--- src/rtl/pc_flag_unit_pkg.sv ---
// Shared definitions for the program-counter / condition-flag stage.
//   cond_t     : branch condition encoding driven by the decoder
//   pc_state_t : sequencer states
//   PW_DEFAULT : default program-counter width (2**PW instruction words)
//   CW_DEFAULT : default cycle-counter width
//   OFFSET_W   : width of the signed relative branch offset
package pc_flag_unit_pkg;

    localparam int PW_DEFAULT = 10;
    localparam int CW_DEFAULT = 16;
    localparam int OFFSET_W   = 8;

    typedef enum logic [1:0] {
        COND_ALWAYS = 2'b00,
        COND_EQ     = 2'b01,   // taken when Z
        COND_NE     = 2'b10,   // taken when !Z
        COND_LT     = 2'b11    // taken when N
    } cond_t;

    typedef enum logic [1:0] {
        IDLE = 2'b00,
        RUN  = 2'b01,
        HALT = 2'b10
    } pc_state_t;

endpackage

--- src/rtl/pc_flag_unit_if.sv ---
// Bus between the decoder/ALU/harness side and the PC/flag stage.
//   master : decoder/harness side, drives control + ALU flags, reads PC/status
//   slave  : pc_flag_unit side
// Signals:
//   start, stall, flag_we, zero_in, neg_in, branch, cond, br_rel, offset,
//   abs_target, halt_req                       (master -> slave)
//   prog_ctr, zero_flag, neg_flag, branch_taken, done, cycle_ct (slave -> master)
interface pc_flag_unit_if
    import pc_flag_unit_pkg::*;
#(
    parameter int PW = PW_DEFAULT,
    parameter int CW = CW_DEFAULT
);

    logic                start;
    logic                stall;
    logic                flag_we;
    logic                zero_in;
    logic                neg_in;
    logic                branch;
    cond_t               cond;
    logic                br_rel;
    logic [OFFSET_W-1:0] offset;
    logic [PW-1:0]       abs_target;
    logic                halt_req;

    logic [PW-1:0]       prog_ctr;
    logic                zero_flag;
    logic                neg_flag;
    logic                branch_taken;
    logic                done;
    logic [CW-1:0]       cycle_ct;

    modport master (
        output start, stall, flag_we, zero_in, neg_in, branch, cond,
               br_rel, offset, abs_target, halt_req,
        input  prog_ctr, zero_flag, neg_flag, branch_taken, done, cycle_ct
    );

    modport slave (
        input  start, stall, flag_we, zero_in, neg_in, branch, cond,
               br_rel, offset, abs_target, halt_req,
        output prog_ctr, zero_flag, neg_flag, branch_taken, done, cycle_ct
    );

endinterface

--- src/rtl/pc_flag_unit_branch_cond_eval.sv ---
// Combinational branch-condition evaluator.
//   cond : condition code (ALWAYS/EQ/NE/LT)
//   z    : zero flag to test
//   n    : negative flag to test
//   take : condition satisfied
// Kept stand-alone so the decoder's assertions can reuse the same decode.
module branch_cond_eval
    import pc_flag_unit_pkg::*;
(
    input  cond_t cond,
    input  logic  z,
    input  logic  n,
    output logic  take
);

    always_comb begin
        // NOTE: default first so every path assigns take; no latch is inferred.
        take = 1'b0;
        unique case (cond)
            COND_ALWAYS: take = 1'b1;
            COND_EQ:     take = z;
            COND_NE:     take = !z;
            COND_LT:     take = n;
            default:     take = 1'b0;
        endcase
    end

endmodule

--- src/rtl/pc_flag_unit.sv ---
// Program-counter and condition-flag stage downstream of the ALU.
// Ports:
//   clk   : clock, all state updates on the rising edge
//   rst_n : asynchronous active-low reset
//   bus   : pc_flag_unit_if.slave (control in, PC/flags/status out)
// Behaviour: IDLE -> RUN on start, RUN -> HALT on an unstalled halt_req,
// HALT -> RUN on start (clearing PC, flags and cycle count). In RUN the PC
// advances by one or to a resolved branch target; branches always test the
// registered flags, so a flag-setting branch sees the previous flags.
module pc_flag_unit
    import pc_flag_unit_pkg::*;
#(
    parameter int PW = PW_DEFAULT,
    parameter int CW = CW_DEFAULT
) (
    input  logic           clk,
    input  logic           rst_n,
    pc_flag_unit_if.slave  bus
);

    pc_state_t      state_q, state_d;
    logic [PW-1:0]  pc_q,    pc_d;
    logic           zero_q,  zero_d;
    logic           neg_q,   neg_d;
    logic [CW-1:0]  cyc_q,   cyc_d;
    logic           done_q,  done_d;

    logic           cond_ok;
    logic           taken;
    logic [PW-1:0]  target;
    logic [PW-1:0]  pc_inc;
    logic           active;   // RUN and not stalled

    branch_cond_eval u_cond (
        .cond (bus.cond),
        .z    (zero_q),
        .n    (neg_q),
        .take (cond_ok)
    );

    always_comb begin
        active = (state_q == RUN) && !bus.stall;
        taken  = bus.branch && active && cond_ok;
        pc_inc = pc_q + PW'(1);
        // Signed cast sign-extends the offset; the PW-bit sum wraps modulo 2**PW.
        target = bus.br_rel ? (pc_q + PW'(signed'(bus.offset))) : bus.abs_target;

        state_d = state_q;
        pc_d    = pc_q;
        zero_d  = zero_q;
        neg_d   = neg_q;
        cyc_d   = cyc_q;

        unique case (state_q)
            IDLE, HALT: begin
                if (bus.start) begin
                    state_d = RUN;
                    pc_d    = '0;
                    zero_d  = 1'b0;
                    neg_d   = 1'b0;
                    cyc_d   = '0;
                end
            end
            RUN: begin
                if (active) begin
                    cyc_d = (cyc_q == '1) ? cyc_q : cyc_q + CW'(1);
                    if (bus.flag_we) begin
                        zero_d = bus.zero_in;
                        neg_d  = bus.neg_in;
                    end
                    // Halt takes priority over a branch in the same cycle.
                    if (bus.halt_req) begin
                        state_d = HALT;
                    end else begin
                        pc_d = taken ? target : pc_inc;
                    end
                end
            end
            default: state_d = IDLE;
        endcase

        done_d = (state_d == HALT);
    end

    // NOTE: async reset clears every flop; state must not survive a reset mid-RUN.
    always_ff @(posedge clk or negedge rst_n) begin
        if (!rst_n) begin
            state_q <= IDLE;
            pc_q    <= '0;
            zero_q  <= 1'b0;
            neg_q   <= 1'b0;
            cyc_q   <= '0;
            done_q  <= 1'b0;
        end else begin
            // NOTE: non-blocking so all flops sample pre-edge values together.
            state_q <= state_d;
            pc_q    <= pc_d;
            zero_q  <= zero_d;
            neg_q   <= neg_d;
            cyc_q   <= cyc_d;
            done_q  <= done_d;
        end
    end

    assign bus.prog_ctr     = pc_q;
    assign bus.zero_flag    = zero_q;
    assign bus.neg_flag     = neg_q;
    assign bus.branch_taken = taken;
    assign bus.done         = done_q;
    assign bus.cycle_ct     = cyc_q;

endmodule
--- src/flat_wrapper.sv ---
// flat-port wrapper written by rule: the top's interface ports become plain ports
module pc_flag_unit_flat import pc_flag_unit_pkg::*;
#(
    parameter int PW = PW_DEFAULT,
    parameter int CW = CW_DEFAULT
)
  (clk, rst_n, bus_start, bus_stall, bus_flag_we, bus_zero_in, bus_neg_in, bus_branch, bus_cond, bus_br_rel, bus_offset, bus_abs_target, bus_halt_req, bus_prog_ctr, bus_zero_flag, bus_neg_flag, bus_branch_taken, bus_done, bus_cycle_ct);
  pc_flag_unit_if #(.PW(PW), .CW(CW)) bus_i ();
  input  logic clk;
  input  logic rst_n;
  input wire logic [$bits(bus_i.start)-1:0] bus_start;
  input wire logic [$bits(bus_i.stall)-1:0] bus_stall;
  input wire logic [$bits(bus_i.flag_we)-1:0] bus_flag_we;
  input wire logic [$bits(bus_i.zero_in)-1:0] bus_zero_in;
  input wire logic [$bits(bus_i.neg_in)-1:0] bus_neg_in;
  input wire logic [$bits(bus_i.branch)-1:0] bus_branch;
  input wire logic [$bits(bus_i.cond)-1:0] bus_cond;
  input wire logic [$bits(bus_i.br_rel)-1:0] bus_br_rel;
  input wire logic [$bits(bus_i.offset)-1:0] bus_offset;
  input wire logic [$bits(bus_i.abs_target)-1:0] bus_abs_target;
  input wire logic [$bits(bus_i.halt_req)-1:0] bus_halt_req;
  output wire logic [$bits(bus_i.prog_ctr)-1:0] bus_prog_ctr;
  output wire logic [$bits(bus_i.zero_flag)-1:0] bus_zero_flag;
  output wire logic [$bits(bus_i.neg_flag)-1:0] bus_neg_flag;
  output wire logic [$bits(bus_i.branch_taken)-1:0] bus_branch_taken;
  output wire logic [$bits(bus_i.done)-1:0] bus_done;
  output wire logic [$bits(bus_i.cycle_ct)-1:0] bus_cycle_ct;
  assign bus_i.start = bus_start;
  assign bus_i.stall = bus_stall;
  assign bus_i.flag_we = bus_flag_we;
  assign bus_i.zero_in = bus_zero_in;
  assign bus_i.neg_in = bus_neg_in;
  assign bus_i.branch = bus_branch;
  assign bus_i.cond = bus_cond;
  assign bus_i.br_rel = bus_br_rel;
  assign bus_i.offset = bus_offset;
  assign bus_i.abs_target = bus_abs_target;
  assign bus_i.halt_req = bus_halt_req;
  assign bus_prog_ctr = bus_i.prog_ctr;
  assign bus_zero_flag = bus_i.zero_flag;
  assign bus_neg_flag = bus_i.neg_flag;
  assign bus_branch_taken = bus_i.branch_taken;
  assign bus_done = bus_i.done;
  assign bus_cycle_ct = bus_i.cycle_ct;
  pc_flag_unit #(.PW(PW), .CW(CW)) u_core (.clk(clk), .rst_n(rst_n), .bus(bus_i));
endmodule
--- config.mk ---
export PLATFORM = ihp-sg13g2
export DESIGN_NAME = pc_flag_unit_flat
export DESIGN_NICKNAME = d
export VERILOG_FILES = /design/src/rtl/pc_flag_unit_pkg.sv /design/src/rtl/pc_flag_unit_if.sv /design/src/rtl/pc_flag_unit_branch_cond_eval.sv /design/src/rtl/pc_flag_unit.sv /design/src/flat_wrapper.sv
export SDC_FILE = /design/constraint.sdc
export NUM_CORES = 1
export LEC_CHECK = 0
export BUFFER_PORTS_ARGS = -buffer_cell sg13g2_buf_2
export CORE_ASPECT_RATIO = 1.2
export CORE_MARGIN = 24
export CORE_UTILIZATION = 25
export DETAILED_ROUTE_END_ITERATION = 10
export GPL_ROUTABILITY_DRIVEN = 0
export SLEW_MARGIN = 0
export SYNTH_ARGS = -nofsm -noshare
export SYNTH_HDL_FRONTEND = slang
export SYNTH_SLANG_ARGS = --single-unit
--- constraint.sdc ---
create_clock -name clk -period 4.9 [get_ports clk]
set_clock_uncertainty 0.2 [all_clocks]
set_input_delay 0.49 -clock clk [delete_from_list [all_inputs] [get_ports clk]]
set_output_delay 0.49 -clock clk [all_outputs]
set_load 0.05 [all_outputs]
==> flow_metrics.py, run 1 <==
metrics = {
    "detailed_routing": {
        "remaining_drc_errors": 0,
        "ant_nets": 0,
        "routedWlPerCell_microns": 27.1,
        "num_vias": 2481,
        "via_per_inst": 6.25,
        "wirelength_mm": 10.8,
        "drt_iter0_markers": 116,
        "dr.pass1.iters": 4,
    },
    "clock_tree": {
        "clkLatencyLatePin_ns": 0.16,
        "cts_resized": 0,
        "cts_tree": "built",
        "hold_buffers": 0,
        "path_clk_slew_ns": 0.02,
        "root_buffer": "buf_8",
        "tritoncts.num_buffers": 9,
        "cts_sinks": 30,
        "clk_path_buf_depth": 2,
        "htreeDepth": 3,
        "cts_setup_buffers": 0,
    },
    "logic_synthesis": {
        "syn-num-nets": 353,
        "yosysUniqueCellTypes": 35,
        "ys_seq_area_frac": 0.340,
        "syn_area_sq_um": 4320,
        "yosys_warnings": 1,
        "syn_inst": 323,
        "synth_ff_type": "dfrbpq_1",
        "syn_area_per_cell_sq_um": 13.4,
        "synth_seq_cells": 30,
    },
    "layout": {
        "n_antenna_cell": 0,
        "layout_commonest_cell": "buf_2",
        "layout-drive-gt1-share": 0.189,
        "nNetsFinal": 427,
        "final_cell_mix": "buf_2 (59), o21ai_1 (53), nor2_1 (33)",
        "syn2layout_area_growth_pct": 16.8,
    },
    "die": {
        "rows": 37,
        "die_h_microns": 192,
        "die_area_sq_um": 32300,
        "tap_cells": 0,
        "die_w_microns": 168,
        "initial_core_util": 0.257,
        "io_pins": 60,
        "core_region_area_sq_um": 16800,
    },
    "grt": {
        "track_usage": 0.0444,
        "grt_overflow": 0,
        "grt_pass1_vias": 2387,
        "grt_max_degree": 9,
        "grt_pass1_wl_mm": 16.3,
        "grt_antenna_before_repair": 0,
    },
    "setup_path": {
        "path_class": "in2reg",
        "cp-end-kind": "register",
        "required_ns": 4.75,
        "crit_family": "compound AO/OA/AOI/OAI gates",
        "crit_path_frequent_cell": "o21ai_1",
        "arrival_ns": 1.93,
        "crit_chain": "buf_2, and3_1, o21ai_1, o21ai_1, a221oi_1, o21ai_1, a22oi_1, mux2_1",
        "critPathMaxStageDelay_ns": 0.34,
        "crit_slowest_cell": "a221oi_1",
        "cp.buffers_inverters": 1,
        "critical_path_peak_fanout": 4,
        "critPathLaunchType": "primary input",
    },
    "sta": {
        "worst_pin_slew_ns": 0.344,
        "fmax_mhz": 480,
        "setup_tns_ns": 0,
        "drv_fanout": 0,
        "max_slew_margin": 0.863,
        "setup_violations": 0,
        "finalMaxSlewViolations": 0,
        "hold_viol_final": 0,
        "layout_min_cycle_time_ns": 2.08,
        "rsz0062_at_grt": "no",
        "period_share": 0.425,
    },
    "power_and_ir_drop": {
        "report.power.total_w": 0.000964,
        "peakVddDrop_mv": 2.16,
        "p_per_area_nw_per_um2": 191,
        "p_leak_nw": 753,
    },
    "run_status": {
        "status": "finished clean",
    },
    "placement": {
        "post-dp-hpwl_mm": 8.89,
        "portBuffers": 59,
    },
    "job": {
        "max_cap_viol_count": 0,
    },
    "worst_hold_path": {
        "hp-class": "reg2reg",
    },
}
-- power breakdown --
group	internal [W]	switching, W	total [W]
sequential	0.000386	0.0000283	0.000415
clock	0.000135	0.0000683	0.000204
combinational	0.000113	0.000232	0.000344
-- area by class of cell --
class,count,area [sq um]
timing repair buffer,80,688
sequential,30,1470
inverter,13,70.8
clock inverter,2,10.9
multi-input combinational,263,2600
clock buffer,9,212
fill,1148,11700
-- path summary, 6_finish.rpt --
check	cells past startpoint	slack (ns)	startpoint	to
min in group asynchronous	1	0.33	rst_n	u_core.bus.cycle_ct[2]
max in group asynchronous	3	3.68	rst_n	u_core.state_q[0]
max reg2reg	7	2.97	u_core.bus.prog_ctr[0]	u_core.bus.prog_ctr[8]
max	8	2.82	bus_offset[0]	u_core.bus.prog_ctr[8]
min	1	0.11	u_core.bus.cycle_ct[13]	u_core.bus.cycle_ct[13]
min reg2reg	1	0.11	u_core.bus.cycle_ct[13]	u_core.bus.cycle_ct[13]
-- cells in the mapped netlist (3+ instances only) --
master / n / area, sq um
or2_1: 4 / 36.3
a221oi_1: 6 / 87.1
xnor2_1: 10 / 145
inv_1: 13 / 70.8
and2_1: 10 / 90.7
dfrbpq_1: 30 / 1470
nand2b_1: 8 / 72.6
xor2_1: 3 / 43.5
a21oi_1: 26 / 236
o21ai_1: 53 / 481
and4_1: 3 / 43.5
nand2_1: 32 / 232
nor2b_1: 4 / 36.3
nand3b_1: 3 / 38.1
nor2_1: 33 / 240
nor3_1: 7 / 63.5
a21o_1: 4 / 50.8
nor4_1: 3 / 32.7
a22oi_1: 6 / 65.1
buf_1: 11 / 79.8
nand3_1: 16 / 145
nand4_1: 7 / 76.2
mux2_1: 8 / 145
buf_8: 3 / 70.8
and3_1: 6 / 76.2
-- sequential cells by signal, indices dropped and copies added (netlist names) --
name                  cells
u_core.bus.prog_ctr      10
u_core.bus.done           1
u_core.state_q            1
u_core.bus.neg_flag       1
u_core.bus.cycle_ct      16
u_core.bus.zero_flag      1
-- per-stage QoR --
step	setup slack, ns	cell area (sq um)	instances	utilization	hold WS, ns
2_1_floorplan	3.05	4320	323	-	0.0901
3_3_place_gp	2.75	4820	386	0.287	0.0999
3_5_place_dp	2.68	4820	386	0.287	0.104
4_1_cts	2.86	5050	397	0.301	0.110
5_1_grt	2.73	5050	397	0.301	0.121
6_report	2.82	5050	397	0.301	0.108
-- cell families (layout without fill, tap and decap cells) --
group,Yosys count,count (layout),share of synthesized area
and+or+nand+nor,145,145,0.304
DFF,30,30,0.340
muxes,8,8,0.0336
buffers and inverters,30,104,0.0588
AOI/OAI and AO/OA,97,97,0.220
xor gates and xnor gates,13,13,0.0437
-- metal layers --
layer,wire (microns),vias to the layer above,part of all wire,GRT usage
Metal5,1,-,0.000093,0
Metal3,4640,63,0.43,0.0663
Metal1,-,1315,-,-
Metal2,5780,1101,0.54,0.117
Metal4,347,2,0.032,0
(Power assumes the default switching activity.)
==> run 2, diff against run 1 <==
==> constraint.sdc (replaced) <==
create_clock -name clk -period 1.9 [get_ports clk]
set_clock_uncertainty 0.2 [all_clocks]
set_input_delay 0.19 -clock clk [delete_from_list [all_inputs] [get_ports clk]]
set_output_delay 0.19 -clock clk [all_outputs]
set_load 0.05 [all_outputs]
==> flow_metrics.py, run 2 (synthesized netlist as in run 1, its figures left out) <==
metrics = {
    "run_status": {
        "status": "finished clean",
    },
    "die": {
        "die_w_microns": 168,
        "core_region_area_sq_um": 16800,
        "die_area_sq_um": 32300,
        "io_pins": 60,
        "tap_cells": 0,
        "initial_core_util": 0.257,
        "die_h_microns": 192,
        "rows": 37,
    },
    "job": {
        "max_cap_viol_count": 0,
    },
    "power_and_ir_drop": {
        "p_leak_nw": 744,
        "peakVddDrop_mv": 4.66,
        "clkPwrFrac": 0.213,
        "swShare": 0.343,
        "seqPwrFrac": 0.428,
        "power_frac_comb": 0.359,
        "switching_power_w": 0.000862,
        "p_per_area_nw_per_um2": 488,
        "report.power.total_w": 0.00251,
        "power.internal_w": 0.00165,
    },
    "worst_hold_path": {
        "hp-class": "in2reg",
        "min_from": "bus_abs_target[5]",
        "hold_depth": 3,
    },
    "clock_tree": {
        "tritoncts.num_buffers": 9,
        "clkLatencyLatePin_ns": 0.17,
        "clk_path_buf_depth": 2,
        "cts_resized": 0,
        "cts_sinks": 30,
        "htreeDepth": 3,
        "path_clk_slew_ns": 0.03,
        "cts_tree": "built",
        "root_buffer": "buf_8",
    },
    "sta": {
        "whs_ns": 0.0326,
        "drv_fanout": 0,
        "setup_violations": 0,
        "layout_min_cycle_time_ns": 1.72,
        "rsz0062_at_grt": "no",
        "worst_pin_slew_ns": 0.366,
        "max_slew_margin": 0.854,
        "hold_viol_final": 0,
        "finalMaxSlewViolations": 0,
        "period_share": 0.905,
        "fmax_mhz": 582,
        "setup_tns_ns": 0,
    },
    "layout": {
        "syn2layout_area_growth_pct": 19.2,
        "final_cell_mix": "buf_2 (60), o21ai_1 (53), nor2_1 (33)",
        "final_cells": 408,
        "n_antenna_cell": 0,
        "largest_reg_flops": 16,
        "layout_commonest_cell": "buf_2",
        "nNetsFinal": 438,
        "layout-drive-gt1-share": 0.186,
    },
    "placement": {
        "post-dp-hpwl_mm": 9.04,
        "placed_cells": 393,
        "portBuffers": 59,
    },
    "grt": {
        "track_usage": 0.0465,
        "grt_pass1_vias": 2487,
        "grt_antenna_before_repair": 0,
        "grt_max_degree": 9,
        "grt_pass1_wl_mm": 16.8,
        "grt_overflow": 0,
    },
    "setup_path": {
        "arrival_ns": 1.57,
        "startpoint": "u_core.bus.prog_ctr[0]",
        "critPathLaunchType": "register",
        "cp-end-kind": "register",
        "path_class": "reg2reg",
        "worstReg2RegStart": "u_core.bus.prog_ctr[0]",
        "required_ns": 1.75,
        "r2r_cells": 10,
        "critical_path_peak_fanout": 6,
    },
    "detailed_routing": {
        "wl_metal4_microns": 496,
        "wl_metal2_mm": 5.77,
        "wirelength_mm": 10.9,
        "remaining_drc_errors": 0,
        "routedWlPerCell_microns": 26.8,
        "highest_layer": "Metal4",
        "dr.pass1.iters": 4,
        "wl_metal3_mm": 4.68,
        "via_per_inst": 6.33,
        "drt_iter0_markers": 152,
        "num_vias": 2584,
        "ant_nets": 0,
    },
}
run 2: cell count changes in the layout (fill, tap and decap cells not counted), sizes merged:
cell         before  now
buf              89   98
dlygate4sd3       0    2
run 2: power groups by stage:
stage	sequential (W)	clock, W	combinational (W)
after floorplan	0.00120	0	0.000554
after global placement	0.00108	0	0.000876
after detailed placement	0.00108	0	0.000892
after CTS	0.00108	0.000546	0.000899
after global routing	0.00109	0.000577	0.000995
final	0.00107	0.000535	0.000902
run 2: final cells by class:
class / count / area, sq um
Clock buffer: 9 / 212
Clock inverter: 2 / 10.9
Fill cell: 1164 / 11600
Inverter: 13 / 70.8
Multi-Input combinational cell: 263 / 2600
Sequential cell: 30 / 1470
Timing Repair Buffer: 91 / 787
run 2: metal layers:
metal | vias up | GRT usage
Metal1 | 1343 | -
Metal2 | 1175 | 0.120
Metal3 | 66 | 0.0710
Metal4 | 0 | 0.000561
Metal5 | - | 0
run 2: worst max-delay path: stages (launching register included):
cell	delay (ns)
dfrbpq_1	0.21
and3_1	0.11
o21ai_1	0.09
buf_1	0.15
o21ai_1	0.13
a221oi_1	0.16
buf_2	0.13
buf_1	0.08
o21ai_1	0.06
a22oi_1	0.10
mux2_1	0.17
run 2: worst paths after layout:
path,endpoint,slack (ns)
max,u_core.bus.prog_ctr[8],0.18
min,u_core.bus.prog_ctr[5],0.03
max reg2reg,u_core.bus.prog_ctr[8],0.18
min reg2reg,u_core.bus.cycle_ct[5],0.11
max in group asynchronous,u_core.bus.prog_ctr[6],0.99
min in group asynchronous,u_core.bus.cycle_ct[1],0.05
run 2: what timing repair did:
action | in CTS | in global routing
endpoints found under the hold margin | 2 | 0
hold buffers | 2 | 0
setup buffers | 0 | 2
endpoints found under the setup margin | 0 | 1
run 2: through the flow:
step           utilization  setup slack [ns]  instance area [sq um]
2_1_floorplan            -            0.0956                   4320
3_5_place_dp         0.290             0.102                   4880
4_1_cts              0.306             0.131                   5130
6_report             0.307             0.181                   5150
5_1_grt              0.307            0.0336                   5150
3_3_place_gp         0.290             0.146                   4880
